## src/rtl/ad7656_sample_scheduler.sv

```systemverilog
// Conversion sequencer for the four-ADC AD7656 wrapper: launches conversions,
// collects per-ADC done pulses, snapshots the sensor words and streams them out.
module ad7656_sample_scheduler #(
  parameter int ADC_NUM     = 4,
  parameter int SENSOR_NUM  = 20,
  parameter int TIMEOUT_CYC = 50000
) (
  input  logic                    sys_clk_i,
  input  logic                    rst_n_i,
  input  logic                    enable_i,
  input  logic [31:0]             period_i,
  input  logic                    clear_i,
  input  logic [ADC_NUM-1:0]      convst_done_i,
  input  logic [SENSOR_NUM*16-1:0] wr_dout_i,
  output logic                    start_flag_o,
  output logic                    m_valid_o,
  input  logic                    m_ready_i,
  output logic [15:0]             m_data_o,
  output logic [4:0]              m_chan_o,
  output logic                    m_last_o,
  output logic                    timeout_o,
  output logic [15:0]             overrun_cnt_o,
  output logic [31:0]             frame_cnt_o,
  output logic [1:0]              dbg_state_o
);

  // Stream: a word transfers on every clock where m_valid_o & m_ready_i; once
  // raised, m_valid_o and the payload hold until that transfer happens.
  typedef enum logic [1:0] {IDLE = 2'd0, CONV = 2'd1, CAPT = 2'd2, SEND = 2'd3} state_t;

  localparam logic [4:0]  LAST_CHAN = 5'(SENSOR_NUM - 1);
  localparam logic [31:0] TO_LAST   = 32'(TIMEOUT_CYC - 1);

  state_t             state_q, state_d;
  logic [31:0]        cnt_q, period_q, period_eff;
  logic [31:0]        to_cnt_q;
  logic [ADC_NUM-1:0] mask_q;
  logic [15:0]        snap_q [SENSOR_NUM];
  logic               tick, all_done, to_hit, hs, last_hs, timeout_set, ovr_ev;
  logic [4:0]         chan_nxt;

  assign period_eff  = (period_i < 32'd2) ? 32'd2 : period_i;
  assign tick        = enable_i && (cnt_q == period_q - 32'd1);
  assign all_done    = &(mask_q | convst_done_i);
  assign to_hit      = (to_cnt_q == TO_LAST);
  assign hs          = m_valid_o & m_ready_i;
  assign last_hs     = hs && (m_chan_o == LAST_CHAN);
  assign timeout_set = (state_q == CONV) && !all_done && to_hit;
  assign ovr_ev      = tick && (state_q != IDLE);
  assign chan_nxt    = m_chan_o + 5'd1;
  assign dbg_state_o = state_q;

  // The period counter free-runs while enabled; busy states never stall it.
  always_ff @(posedge sys_clk_i or negedge rst_n_i) begin
    if (!rst_n_i) begin
      cnt_q    <= '0;
      period_q <= 32'd2;
    end else if (!enable_i) begin
      cnt_q    <= '0;
      period_q <= period_eff;
    end else if (tick) begin
      cnt_q    <= '0;
      period_q <= period_eff;
    end else begin
      cnt_q <= cnt_q + 32'd1;
    end
  end

  always_ff @(posedge sys_clk_i or negedge rst_n_i) begin
    if (!rst_n_i) state_q <= IDLE;
    else          state_q <= state_d;
  end

  always_comb begin
    state_d = state_q;
    case (state_q)
      IDLE: if (tick) state_d = CONV;
      CONV: begin
        if (all_done)    state_d = CAPT;
        else if (to_hit) state_d = IDLE;
      end
      CAPT: state_d = SEND;
      SEND: if (last_hs) state_d = IDLE;
      default: state_d = IDLE;
    endcase
  end

  always_ff @(posedge sys_clk_i or negedge rst_n_i) begin
    if (!rst_n_i) begin
      start_flag_o  <= 1'b0;
      mask_q        <= '0;
      to_cnt_q      <= '0;
      m_valid_o     <= 1'b0;
      m_data_o      <= '0;
      m_chan_o      <= '0;
      m_last_o      <= 1'b0;
      timeout_o     <= 1'b0;
      overrun_cnt_o <= '0;
      frame_cnt_o   <= '0;
      for (int k = 0; k < SENSOR_NUM; k++) snap_q[k] <= '0;
    end else begin
      start_flag_o <= (state_q == IDLE) && tick;

      // A new event in the same cycle as clear_i takes precedence.
      if (timeout_set)  timeout_o <= 1'b1;
      else if (clear_i) timeout_o <= 1'b0;

      if (ovr_ev) begin
        if (clear_i)                        overrun_cnt_o <= 16'd1;
        else if (overrun_cnt_o != 16'hFFFF) overrun_cnt_o <= overrun_cnt_o + 16'd1;
      end else if (clear_i) begin
        overrun_cnt_o <= '0;
      end

      case (state_q)
        IDLE: begin
          mask_q   <= '0;
          to_cnt_q <= '0;
        end
        CONV: begin
          mask_q   <= mask_q | convst_done_i;
          to_cnt_q <= to_cnt_q + 32'd1;
        end
        CAPT: begin
          for (int k = 0; k < SENSOR_NUM; k++) snap_q[k] <= wr_dout_i[k*16 +: 16];
          m_valid_o <= 1'b1;
          m_data_o  <= wr_dout_i[15:0];
          m_chan_o  <= '0;
          m_last_o  <= (SENSOR_NUM == 1);
        end
        SEND: begin
          if (last_hs) begin
            m_valid_o   <= 1'b0;
            m_data_o    <= '0;
            m_chan_o    <= '0;
            m_last_o    <= 1'b0;
            frame_cnt_o <= frame_cnt_o + 32'd1;
          end else if (hs) begin
            m_chan_o <= chan_nxt;
            m_data_o <= snap_q[chan_nxt];
            m_last_o <= (chan_nxt == LAST_CHAN);
          end
        end
        default: ;
      endcase
    end
  end

endmodule

```

## config.mk

```make
export PLATFORM = asap7
export DESIGN_NAME = ad7656_sample_scheduler
export DESIGN_NICKNAME = d
export VERILOG_FILES = /design/src/rtl/ad7656_sample_scheduler.sv
export SDC_FILE = /design/constraint.sdc
export NUM_CORES = 1
export LEC_CHECK = 0
export ABC_AREA = 1
export BUFFER_PORTS_ARGS = -buffer_cell BUFx2_ASAP7_75t_R
export CORE_ASPECT_RATIO = 1.25
export CORE_MARGIN = 2
export CORE_UTILIZATION = 59
export CORNER = TC
export CTS_CLUSTER_DIAMETER = 20
export DETAILED_ROUTE_END_ITERATION = 10
export PLACE_DENSITY = 0.89
export REMOVE_ABC_BUFFERS = 1
export SETUP_SLACK_MARGIN = 10.0
export SLEW_MARGIN = 20
export SYNTH_ARGS = -nofsm -noshare
export SYNTH_HDL_FRONTEND = slang
export SYNTH_SLANG_ARGS = --single-unit
```

## constraint.sdc

```tcl
# times in ps, capacitances in fF
create_clock -name sys_clk_i -period 690 [get_ports sys_clk_i]
set_clock_uncertainty 20 [all_clocks]
set_input_delay 34.5 -clock sys_clk_i [delete_from_list [all_inputs] [get_ports sys_clk_i]]
set_output_delay 34.5 -clock sys_clk_i [all_outputs]
set_load 2 [all_outputs]
```

# Word-level counts from Yosys, hierarchy flattened
# Cells that the tools add are included.
[totals] latch_bits=0 input_bits=361 regBits=495 romBits=0 mem_count=0 ram_bits=0 word_cells=109
[op_classes] bitwise_logic=3 n_reduce_logical=20 multipliers=0 magnitude_cmp=2 addsub=6 shifts=0 eq_ne=13 muxes=32 n_div=0
[op_table] op="32-bit two-way mux" n=5
[op_table] op="16-bit two-way mux" n=8
[op_table] op="32-bit by 1-bit adder with 32-bit output, second input constant" n=3
[op_table] op="16-bit binary-select mux with 5-bit select" n=1
[op_table] op="32-bit one-hot mux with 2 select lines" n=1
[op_table] op="32-bit by 16-bit == test with 1-bit output, second input constant" n=1
[op_table] op="32-bit == test" n=1
[op_table] op="32-bit by 2-bit less-than comparator with 1-bit output, second input constant" n=1
[op_table] op="16-bit one-hot mux with 2 select lines" n=1
[op_table] op="32-bit by 1-bit subtractor with 32-bit output, second input constant" n=1
[op_table] op="16-bit by 1-bit adder with 16-bit output, second input constant" n=1
[op_table] op="16-bit != test, second input constant" n=1
[op_table] op="2-bit nonzero test" n=6
[op_table] op="5-bit == test, second input constant" n=2
[op_table] op="5-bit two-way mux" n=2
[op_table] op="5-bit one-hot mux with 2 select lines" n=1
[op_table] op="2-bit two-way mux" n=4
[op_table] op="2-bit one-hot mux with 4 select lines" n=1
[op_table] op="4-bit one-hot mux with 2 select lines" n=1
[op_table] op="2-bit AND reduction" n=4
[op_table] op="6-bit >= comparator, second input constant" n=1
[op_table] op="1-bit logical AND" n=6
[op_table] op="3-bit != test, second input constant" n=2
[op_table] op="5-bit inverter with 6-bit output" n=1
[op_table] op="13 further kinds" n=20

# Logic depth before layout (Yosys ltp)
# Gate-level depths: netlist of the first run.
[logic_depth] ltp_word=8 mapped_depth=19 depth_no_buf=17

# Worst setup path after synthesis of the first run
# Ideal clock, no wire load.
[synth_timing] kind="reg-to-reg" startpoint="register period_q[0]" endpoint="register overrun_cnt_o[6]" arrival_time_ps=454.7 setup_slack_ps=186.7 n_path_buf=1 period_less_slack_ps=503.3 stages_incl_launch_ff=17 cell_sequence="DFFASRHQNx1 > NAND2x2 > NOR2x2 > NAND2x2 > NOR2x2 > NAND3x2 > NOR2x2 > XOR2x2 > NAND2x2 > NAND2x1 > INVx1 > NAND2x1 > NOR2x1 > NAND3x1 > OAI21x1 > BUFx6f > OAI21x1"
[synth_between] elab_chain_cells=6 elab_cells_between_ends=7 cone_classes="add/sub (1); eq/ne (1); mux (1); reduce/logical (4)"
[synth_lines] item="start, declared" line_no="35" text="logic [31:0] cnt_q, period_q, period_eff;"
[synth_lines] item="start signal, assigned" line_no="60" text="period_q <= period_eff;"
[synth_lines] item="start signal, assigned" line_no="63" text="period_q <= period_eff;"
[synth_lines] item="32-bit by 1-bit subtractor with 32-bit output *" line_no="43" text="assign tick = enable_i && (cnt_q == period_q - 32'd1);"
[synth_lines] item="32-bit == test *" line_no="43"
[synth_lines] item="1-bit logical AND *" line_no="43"
[synth_lines] item="1-bit logical AND *" line_no="49" text="assign ovr_ev = tick && (state_q != IDLE);"
[synth_lines] item="2-bit nonzero test (no source line)"
[synth_lines] item="2-bit AND reduction (no source line)"
[synth_lines] item="end signal, assigned" line_no="110" text="else if (overrun_cnt_o != 16'hFFFF) overrun_cnt_o <= overrun_cnt_o + 16'd1;"
[synth_lines] item="end, declared" line_no="22" text="output logic [15:0] overrun_cnt_o,"
# Mark *: on every way between the ends. The rest lies on a longest branch, timed or not.
# A chain may end at the register's enable or synchronous reset.

# Final worst setup path of the first run
[layout_timing] startpoint="register m_chan_o[0]" endpoint="register m_data_o[10]"
[layout_between] elab_chain_cells=8 elab_cells_between_ends=12 cone_classes="add/sub (1); eq/ne (2); mux (6); bitwise (1); reduce/logical (2)"
[layout_lines] item="start, declared" line_no="19" text="output logic [4:0] m_chan_o,"
[layout_lines] item="start signal, assigned" line_no="139" text="m_chan_o <= chan_nxt;"
[layout_lines] item="5-bit by 1-bit adder with 5-bit output" line_no="50" text="assign chan_nxt = m_chan_o + 5'd1;"
[layout_lines] item="5-bit inverter with 6-bit output (implied by the code)" line_no="140" text="m_data_o <= snap_q[chan_nxt];"
[layout_lines] item="16-bit binary-select mux with 5-bit select" line_no="140"
[layout_lines] item="16-bit two-way mux (implied by the code) (2 in series)" line_no="140"
[layout_lines] item="16-bit two-way mux" line_no="138" text="end else if (hs) begin"
[layout_lines] item="16-bit two-way mux" line_no="132" text="if (last_hs) begin"
[layout_lines] item="16-bit one-hot mux with 2 select lines" line_no="115" text="case (state_q)"
[layout_lines] item="end signal, assigned" line_no="127" text="m_data_o <= wr_dout_i[15:0];"
[layout_lines] item="end signal, assigned" line_no="140"
[layout_lines] item="end, declared" line_no="18" text="output logic [15:0] m_data_o,"
# Parallel ways exist; a longest one is shown, timed or not. The select of a mux whose other input is x is not followed.

==> results of run 1 <==
==> logic make-up (layout without fill, tap and decap cells) <==
group	after synthesis	count (layout)
AND/OR/NAND/NOR	934	934
XOR/XNOR	84	84
AO/OA/AOI/OAI	791	791
buffers and inverters	420	2453
flip-flops	495	495
other	1	495
==> cell type report <==
type	instances	area, sq um	share of cell area
flip-flops and latches	495	188	0.322
multi-input cells	1809	187	0.320
repair buffers	2134	158	0.270
tie cells	495	21.7	0.0372
inverters	273	12.0	0.0206
clock buffers	39	9.94	0.0171
well taps	212	6.18	0.0106
clock inverters	7	1.02	0.00175
==> state kept, by name, indices dropped and copies added (netlist names), 5 cells and up <==
signal and cells:
m_chan_o 5, m_data_o 16, frame_cnt_o 32, to_cnt_q 32, period_q 32, snap_q 320
overrun_cnt_o 16, cnt_q 32
==> stage by stage <==
step	cells	TNS (ps)	power [uW]
2_1_floorplan	3072	-612338	615
3_3_place_gp	3746	0	680
3_5_place_dp	3746	0	681
4_1_cts	4552	0	1330
5_1_grt	5464	0	1490
6_report	5464	0	1480
==> routing by layer <==
metal | up-vias | part of all wire
M7 | - | 0.011
M2 | 21714 | 0.19
M3 | 7907 | 0.47
M6 | 67 | 0.0039
M4 | 2078 | 0.19
M5 | 133 | 0.14
M1 | 13631 | -
==> power by group <==
part	total, uW	switching, uW	internal (uW)	leakage [uW]
logic	334	167	166	0.391
registers	506	15.2	491	0.0718
clock network	640	331	308	0.0164
total	1480	514	966	0.479
==> path summary, 6_finish.rpt <==
kind,to,slack (ps),cells past startpoint
setup / recovery,m_data_o[10]$_DFFE_PN0P_,38,12
hold / removal,snap_q[7]$_DFFE_PN0P_,-19,5
setup reg to reg,m_data_o[10]$_DFFE_PN0P_,38,12
hold reg to reg,overrun_cnt_o[14]$_DFFE_PN0P_,37,1
max in group asynchronous,period_q[1]$_DFFE_PN1P_,511,6
min in group asynchronous,frame_cnt_o[12]$_DFFE_PN0P_,4,6
==> worst max-delay path, stage by stage, from the launching register on <==
cell,delay (ps)
DFFASRHQNx1,94
NOR2x1,53
AND2x2,52
NOR2x1,25
NOR2x1,41
NOR2x1,87
INVx1,80
OR3x1,47
OA211x2,36
AO21x1,23
AND3x1,19
OAI22x1,13
BUFx2,29
==> layout by cell type (no fill, tap or decap), types with 5 or more instances in the layout <==
cell	count
DFFASRHQNx1	495
AO21x1	427
AND3x1	97
BUFx3	16
INVx1	268
OR2x2	8
BUFx2	2108
NAND2x1	139
OAI21x1	67
NOR2x1	479
BUFx10	8
NAND2x2	8
AOI22x1	24
AO32x1	16
XOR2x2	64
NOR2x2	11
BUFx16f	23
OR3x1	35
AO221x1	15
OR4x1	24
BUFx8	8
BUFx6f	8
INVx2	5
OAI22x1	56
AOI21x1	33
TIEHIx1	495
NOR3x1	20
OA22x2	64
OA21x2	44
XNOR2x2	18
AND5x1	8
OA211x2	22
AO22x1	15
AND4x1	12
AND2x2	45
NAND3x1	44
==> results.md, run 1 <==
- Final setup fails: 0
- Vias: 45.5k
- M3 Wirelength: 8.91 mm
- Gr busiest metal: M3
- Final net count: 5595
- M2 Wirelength: 3.63 mm
- Worst setup SP type: flop
- Status: complete, but fails checks
- Compound-Gate Fraction of Synth Area: 0.212
- Failing checks: hold timing, slew limit
- Core Util, Final: 0.879
- H-tree Lvls: 1
- DP HPWL: 7.45 mm
- Fin crit period: 652 ps
- Global Route Usage Sum: 0.164
- Ports: 436
- Hold Vio Cnt, Final: 30
- Initial core utilization: 0.600
- Worst-path maximum fanout: 13
- Largest net degree at the start of global routing: 256
- Routability cong.: 0.612
- Asr flop ratio synth: 1.00
- DRT Pass-1 Iters: 7
- Adder-Cell Fraction of Synth Area: 0
- GRT Residual Overflow: 0
- Max_cap viols: 0
- PD cells: 2540 nW/um^2
- Count of cell types in the netlist: 42
- Relative slew slack: -0.398
- Largest cells by area after synthesis: DFFASRHQNx1 47%, NOR2x1 11%, AO21x1 9.4%
- Peak supply drop: 2600 uV
- Static Leak: 0.479 uW
- Top-count cell post-synth: DFFASRHQNx1
- Mapped Area: 398 sq um
- Area of placed instances: 449 sq um
- Clock Latency Late Sink: 111 ps
- CTS buffer count: 26
- Fill count: 1438
- Xor and xnor area share after synthesis: 0.0339
- IO Port Bufs: 435
- Final Worst Setup Slack: 38.0 ps
- RSZ-0062 raised after global routing: no
- Hold_buf cts: 760
- Design area: 583 sq um
- Top_reg_cell synth: DFFASRHQNx1
- Initial DRC count: 1639
- Wire per inst: 3.46 um
- DRT antenna net count: 0
- FF+latch count, synth: 495
- Min Hold Slack: -18.6 ps
- HP Class: in -> reg
- Pre-CTS WS: 117 ps
- CP Capture Type: flop
- WP data arrival: 719 ps
- Wire length on M4: 3.51 mm
- Yosys top cell area share: 0.471
- Core Area: 663 sq um
- Synth cell count leaders: 495 x DFFASRHQNx1, 480 x NOR2x1, 428 x AO21x1, 272 x INVx1, 139 x NAND2x1
- First-pass GRT wire length: 18.4 mm
- Via density: 8.33
- M4 Use GR: 0.0599
- GR Layer Usage M3: 0.352
- Total routed wirelength: 18.9 mm
- Ant diodes: 0
- Share of layout cells above drive strength 1: 0.471
- Vias in the first global route: 31.7k
- Reg2Reg Launch Point: m_chan_o[0]$_DFFE_PN0P_
- Post-synth top area cell: DFFASRHQNx1
- Worst-case clock buffer depth: 3
- Crit Path Category: reg -> reg
- Clock sink count: 495
- Simple-gate share of the synthesized area: 0.223
- CP Launch Point: m_chan_o[0]$_DFFE_PN0P_
- Fin crit share: 0.945
- Avg Cell Area, Syn: 0.146 sq um
- Clk root buf: BUFx8
- Register area share after synthesis: 0.471
- Worst-path clk slew: 25 ps
- Die Area: 900 sq um
- Syn-to-layout area delta: 46.4%
- Grt M2 use: 0.320
- Tightest Pin Transition: 447 ps
- FP Rows: 106
- Max Freq: 1530 MHz
- Post-CTS setup buffers: 0
- Residual DRC: 0
- Die W: 27.2 um
- Yosys warning total: 1
- Die Y: 33.0 um
- Crit path required time: 757 ps
- Hold_sp: wr_dout_i[311]
- CTS tree: done
- Mapped Cells: 2725
- Max Slew Vio Count: 190
- Main combinational cell family by area after synthesis: simple AND/OR/NAND/NOR gates
No activity file was read; power rests on OpenSTA's default activity.
==> run 2, diff against run 1 <==
--- a/config.mk
+++ b/config.mk
@@ -14,6 +14,7 @@
 export CTS_CLUSTER_DIAMETER = 20
 export DETAILED_ROUTE_END_ITERATION = 10
 export PLACE_DENSITY = 0.89
+export RECOVER_POWER = 50
 export REMOVE_ABC_BUFFERS = 1
 export SETUP_SLACK_MARGIN = 10.0
 export SLEW_MARGIN = 20
==> run 2 against run 1 <==
The flow finishes with violations (hold timing, capacitance limit, slew limit). Count of clock-buffer cells in the layout stayed put. Flip-flop and latch count stayed put. Routed wire length hardly changed. Sequential share of layout area about the same. Clock power about the same. Register-to-register slack got worse by 5 ps. Utilization down 0.077 points. Via count shrank 0.27%. Global-route usage stayed put. Combinational power about the same. Sequential power about the same.
==> results.md, run 2 (synthesized netlist as in run 1, its figures left out) <==
- Status: complete, but fails checks
- Failing checks: hold timing, capacitance limit, slew limit
- Relative slew slack: -0.629 (-0.231)
- Die Area: 900 sq um (unchanged)
- CP Capture Type: flop
- Crit Path Category: reg -> reg
- Wire length on M4: 3.52 mm (+0.20%)
- Residual DRC: 0 (unchanged)
- Final net count: 5595 (unchanged)
- Worst setup SP type: flop
- Max Freq: 1520 MHz (-0.83%)
- Routability cong.: 0.612 (unchanged)
- Final setup fails: 0 (unchanged)
- RSZ-0062 raised after global routing: no
- Hold Vio Cnt, Final: 31 (+3.3%)
- Fill count: 1449 (+0.76%)
- Fin crit share: 0.953 (+0.00794)
- Max_cap viols: 3 (+3)
- DP HPWL: 7.45 mm (unchanged)
- Peak supply drop: 2600 uV (-0.12%)
- Syn-to-layout area delta: 46.3% (about the same)
- Capturing point of the worst reg2reg path: snap_q[163]$_DFFE_PN0P_
- HP Class: in -> reg
- Total power: 1480 uW (-0.14%)
- Die W: 27.2 um (unchanged)
- DRT Pass-1 Iters: 5 (-2)
- Most frequent cells in the layout: 2115 x BUFx2, 495 x DFFASRHQNx1, 495 x TIEHIx1, 479 x NOR2x1, 427 x AO21x1
- Design area: 582 sq um (about the same)
- Ant diodes: 0 (unchanged)
- Area of placed instances: 449 sq um (unchanged)
- M2 Wirelength: 3.64 mm (+0.25%)
- Min Hold Slack: -19.2 ps (-0.570 ps)
- CP Launch Point: dbg_state_o[0]$_DFFE_PN0P_
- M3 Wirelength: 8.93 mm (+0.22%)
- CTS tree: done
- Global Route Usage Sum: 0.164 (unchanged)
- Core Area: 663 sq um (unchanged)
- Worst-path clk slew: 22 ps (-3 ps)
- Flop2flop setup slack: 33 ps (-5 ps)
- Vias in the first global route: 31.7k (unchanged)
- Setup TNS: 0 ps (unchanged)
- WP data arrival: 722 ps (+3 ps)
- Die Y: 33.0 um (unchanged)
- PD cells: 2540 nW/um^2 (about the same)
- Clk root buf: BUFx8
- Vias: 45.4k (-0.27%)
- Total routed wirelength: 18.9 mm (about the same)
- Share of layout cells above drive strength 1: 0.471 (unchanged)
- Max Slew Vio Count: 532 (+180%)
- Reg2Reg Launch Point: dbg_state_o[0]$_DFFE_PN0P_
- Clock sink count: 495 (unchanged)
- Largest net degree at the start of global routing: 256 (unchanged)
- FP Rows: 106 (unchanged)
- Clock Latency Late Sink: 111 ps (about the same)
- Tightest Pin Transition: 521 ps (+73.9 ps)
- Fin crit period: 657 ps (+5.48 ps)
- CTS buffer count: 26 (unchanged)
- Max reg flops: 320 (unchanged)
- Crit path required time: 755 ps (-2 ps)
- Top reg by flops: snap_q
- Initial DRC count: 1794 (+9.5%)
- Ports: 436 (unchanged)
- IO Port Bufs: 435 (unchanged)
- Via density: 8.31 (-0.27%)
- Worst setup path endpoint: snap_q[163]$_DFFE_PN0P_
- Commonest non-fill, non-tap cell in the layout: BUFx2
- DRT antenna net count: 0 (unchanged)
- Initial core utilization: 0.600 (unchanged)
- Worst-case clock buffer depth: 3 (unchanged)
- Wire per inst: 3.46 um (about the same)
- Static Leak: 0.478 uW (-0.19%)
- Worst-path maximum fanout: 168 (+155)
- GRT Residual Overflow: 0 (unchanged)
- Reg2reg path depth: 7 (-5)
- H-tree Lvls: 1 (unchanged)
- First-pass GRT wire length: 18.4 mm (unchanged)
-- run 2: cell types whose count changed in the layout (fill, tap and decap cells not counted) --
cell / delta
BUFx3: -1
BUFx6f: -4
BUFx2: +7
BUFx8: -2
-- run 2: metal layers --
layer  up-vias  part of all wire  global-route usage
M7           -             0.011            0.000682
M4        2028              0.19              0.0599
M2       21710              0.19               0.320
M3        7834              0.47               0.352
M6          67            0.0038                   0
M5         138              0.13              0.0687
M1       13631                 -                   -
-- run 2: through the flow --
step           cells  worst slack, ps  utilization
2_1_floorplan   3072            -2375            -
3_3_place_gp    3746              128        0.678
3_5_place_dp    3746              117        0.678
4_1_cts         4552             95.4        0.778
5_1_grt         5464             47.7        0.878
6_report        5464             32.5        0.878
-- run 2: layout make-up --
type | count | area [sq um] | share of cell area
tap | 212 | 6.18 | 0.0106
clock inverter | 7 | 1.02 | 0.00175
sequential | 495 | 188 | 0.322
multi-input combinational | 1809 | 187 | 0.321
clock buffer | 39 | 9.94 | 0.0171
timing repair buffer | 2134 | 157 | 0.270
inverter | 273 | 12.0 | 0.0206
tie | 495 | 21.7 | 0.0372
-- run 2: power by group --
group / total (uW) / switching, uW / internal, uW
clock network: 639 / 330 / 308
registers: 507 / 15.2 / 491
logic: 333 / 167 / 165
total: 1480 / 512 / 965
-- run 2: repair_timing --
action,CTS,global route
setup buffers,0,0
setup endpoints to repair,0,0
hold endpoints to repair,486,384
hold buffers,760,911
-- run 2: worst min-delay path by stage --
stage	startpoint	end	depth (start not counted)
6_report	wr_dout_i[295]	snap_q[23]$_DFFE_PN0P_	5
2_1_floorplan	rst_n_i	period_q[1]$_DFFE_PN1P_	0
4_1_cts	wr_dout_i[301]	snap_q[29]$_DFFE_PN0P_	2
5_1_grt	wr_dout_i[295]	snap_q[23]$_DFFE_PN0P_	5
3_3_place_gp	overrun_cnt_o[2]$_DFFE_PN0P_	overrun_cnt_o[2]$_DFFE_PN0P_	1
3_5_place_dp	rst_n_i	frame_cnt_o[30]$_DFFE_PN0P_	1
-- run 2: critical path: stages, from the launching register on --
cell and delay (ps):
DFFASRHQNx1 87, INVx1 44, NOR2x2 72, BUFx24 62
BUFx24 66, NOR2x1 51, AO21x1 30, BUFx2 22
==> run 3, diff against run 2 <==
--- a/config.mk
+++ b/config.mk
@@ -6,7 +6,7 @@
 export NUM_CORES = 1
 export LEC_CHECK = 0
 export ABC_AREA = 1
-export BUFFER_PORTS_ARGS = -buffer_cell BUFx2_ASAP7_75t_R
+export BUFFER_PORTS_ARGS = -buffer_cell BUFx4_ASAP7_75t_R
 export CORE_ASPECT_RATIO = 1.25
 export CORE_MARGIN = 2
 export CORE_UTILIZATION = 59
==> run 3 against run 2 <==
The run ends with slew limit unresolved. First-iteration DRC count is 9.7% lower. Via count is 6.7% lower. Die area is the same. Register-to-register slack improved by 29 ps. Final cell count down 4.2%. Total power fell by 1.1%. Worst hold slack better by 20 ps. Flip-flop and latch count did not move. Global-route usage is 0.11 points higher. Sequential power hardly changed. Design area is 0.70% lower. Utilization is 0.61 points lower. Largest power group unchanged.
==> results.md, run 3 (synthesized netlist as in run 1, its figures left out) <==
- Setup TNS: 0 ps (unchanged)
- Max reg flops: 320 (unchanged)
- M4 Use GR: 0.0624 (+0.00258)
- Vias: 42.4k (-6.7%)
- CP Capture Type: flop
- DRT Pass-1 Iters: 6 (+1)
- Worst setup SP type: flop
- Pre-CTS WS: 122 ps (+5.31 ps)
- Die W: 27.2 um (unchanged)
- Max Slew Vio Count: 284 (-47%)
- Core Area: 663 sq um (unchanged)
- Most frequent cells in the layout: 1445 x BUFx2, 495 x DFFASRHQNx1, 495 x TIEHIx1, 480 x NOR2x1, 434 x BUFx4
- Max_cap viols: 0 (-3)
- Min Hold Slack: 0.655 ps (+19.9 ps)
- Hold Vio Cnt, Final: 0 (-100%)
- Ant diodes: 0 (unchanged)
- H-tree Lvls: 1 (unchanged)
- CTS tree: done
- RSZ-0062 raised after global routing: no
- HP Class: in -> reg
- Commonest non-fill, non-tap cell in the layout: BUFx2
- Fill count: 1573 (+8.6%)
- Worst Hold End: m_data_o[0]$_DFFE_PN0P_
- FP Rows: 106 (unchanged)
- Clock sink count: 495 (unchanged)
- Fin crit share: 0.910 (-0.0426)
- Hold_sp: wr_dout_i[0]
- Relative slew slack: -0.445 (+0.183)
- Total routed wirelength: 17.2 mm (-8.9%)
- WP data arrival: 692 ps (-30 ps)
- Wire per inst: 3.29 um (-5.0%)
- GRT Residual Overflow: 0 (unchanged)
- Die Y: 33.0 um (unchanged)
- Final setup fails: 0 (unchanged)
- Flop2flop setup slack: 62 ps (+29 ps)
- Worst-path clk slew: 21 ps (about the same)
- Worst-case clock buffer depth: 3 (unchanged)
- Largest net degree at the start of global routing: 186 (-27%)
- Residual DRC: 0 (unchanged)
- Fin crit period: 628 ps (-29.4 ps)
- Crit path required time: 754 ps (about the same)
- Top reg by flops: snap_q
- Routability cong.: 0.628 (+2.7%)
- Hold depth: 6 (+1)
- Clk root buf: BUFx8
- Via density: 8.09 (-2.6%)
- Clock Latency Late Sink: 109 ps (-2 ps)
- Ports: 436 (unchanged)
- Static Leak: 0.488 uW (+2.1%)
- Initial core utilization: 0.600 (unchanged)
- Final net count: 5365 (-4.1%)
- Reg2reg path depth: 17 (+10)
- Share of layout cells above drive strength 1: 0.447 (-0.0242)
- DRT antenna net count: 0 (unchanged)
- Design area: 578 sq um (-0.70%)
- CTS buffer count: 26 (unchanged)
- Status: complete, but fails checks
- IO Port Bufs: 435 (unchanged)
- Tightest Pin Transition: 463 ps (-58.6 ps)
- Peak supply drop: 1810 uV (-30%)
- Crit Path Category: reg -> reg
- Global Route Usage Sum: 0.165 (+0.00107)
- Initial DRC count: 1620 (-9.7%)
- CP Launch Point: period_q[12]$_DFFE_PN0P_
- Die Area: 900 sq um (unchanged)
- Reg2Reg Launch Point: period_q[12]$_DFFE_PN0P_
- Grt M2 use: 0.322 (+0.00244)
- Worst-path maximum fanout: 19 (-89%)
- Post-CTS setup buffers: 0 (unchanged)
- DP HPWL: 7.57 mm (+1.6%)
- PD cells: 2530 nW/um^2 (-0.38%)
- Area of placed instances: 462 sq um (+2.8%)
- Max Freq: 1590 MHz (+4.7%)
- First-pass GRT wire length: 18.6 mm (+1.1%)
- Failing checks: slew limit
- Syn-to-layout area delta: 45.3%
- Gr busiest metal: M3
- Final Worst Setup Slack: 61.9 ps (+29.4 ps)
- Vias in the first global route: 31.8k (+0.22%)
- Capturing point of the worst reg2reg path: period_q[15]$_DFFE_PN0P_
- GR Layer Usage M3: 0.353 (+0.00138)
-- run 3: cell types whose count changed in the layout (fill, tap and decap cells not counted), sizes merged --
cell	before	now
BUF	2173	1940
INV	279	284
-- run 3: critical path: stages (launching register included) --
cell and delay (ps):
DFFASRHQNx1 95, NAND2x1 41, NOR2x2 31, NAND2x1 23, NOR2x1 27, NAND3x2 31, NOR2x2 25, XOR2x2 43
NAND2x2 13, NAND2x1 20, INVx1 12, NAND2x1 16, NOR2x1 18, AO21x2 59, BUFx3 58, NOR2x1 19
AO21x1 21, BUFx2 21
-- run 3: worst max-delay path by stage --
stage / end / slack (ps) / cells after the start
after floorplan: m_data_o[12]$_DFFE_PN0P_ / -2375 / 4
after global placement: period_q[20]$_DFFE_PN0P_ / 128 / 16
after detailed placement: period_q[17]$_DFFE_PN0P_ / 122 / 16
after CTS: period_q[17]$_DFFE_PN0P_ / 100 / 17
after global routing: period_q[17]$_DFFE_PN0P_ / 55 / 17
final: period_q[15]$_DFFE_PN0P_ / 62 / 17
-- run 3: cell type report --
class | instances | area, sq um | share of cell area
Clock inverter | 12 | 1.36 | 0.00235
Timing Repair Buffer | 1904 | 153 | 0.265
Tie cell | 495 | 21.7 | 0.0374
Clock buffer | 36 | 9.67 | 0.0167
Tap cell | 212 | 6.18 | 0.0107
Sequential cell | 495 | 188 | 0.325
Multi-Input combinational cell | 1809 | 187 | 0.323
Inverter | 273 | 12.0 | 0.0208
-- run 3: layer usage --
metal	wire length [um]	up-vias
M1	-	13175
M2	3600	20845
M3	8520	6809
M4	3140	1440
M5	1870	66
M6	41	30
M7	76	-
-- run 3: what timing repair did --
item,CTS,global route
hold endpoints to repair,810,378
setup endpoints to repair,0,0
hold buffers,761,675
resized for setup,0,0
-- run 3: metrics by stage --
step / std cells / util / power, uW
6_report: 5236 / 0.872 / 1460
4_1_cts: 4559 / 0.797 / 1350
3_5_place_dp: 3750 / 0.697 / 702
2_1_floorplan: 3072 / - / 615
5_1_grt: 5236 / 0.872 / 1470
3_3_place_gp: 3750 / 0.697 / 700
-- run 3: power by group --
group	switching, uW	internal (uW)	leakage (uW)
Clock	328	304	0.0164
Combinational	154	169	0.400
Sequential	14.7	492	0.0718
Total	497	964	0.488
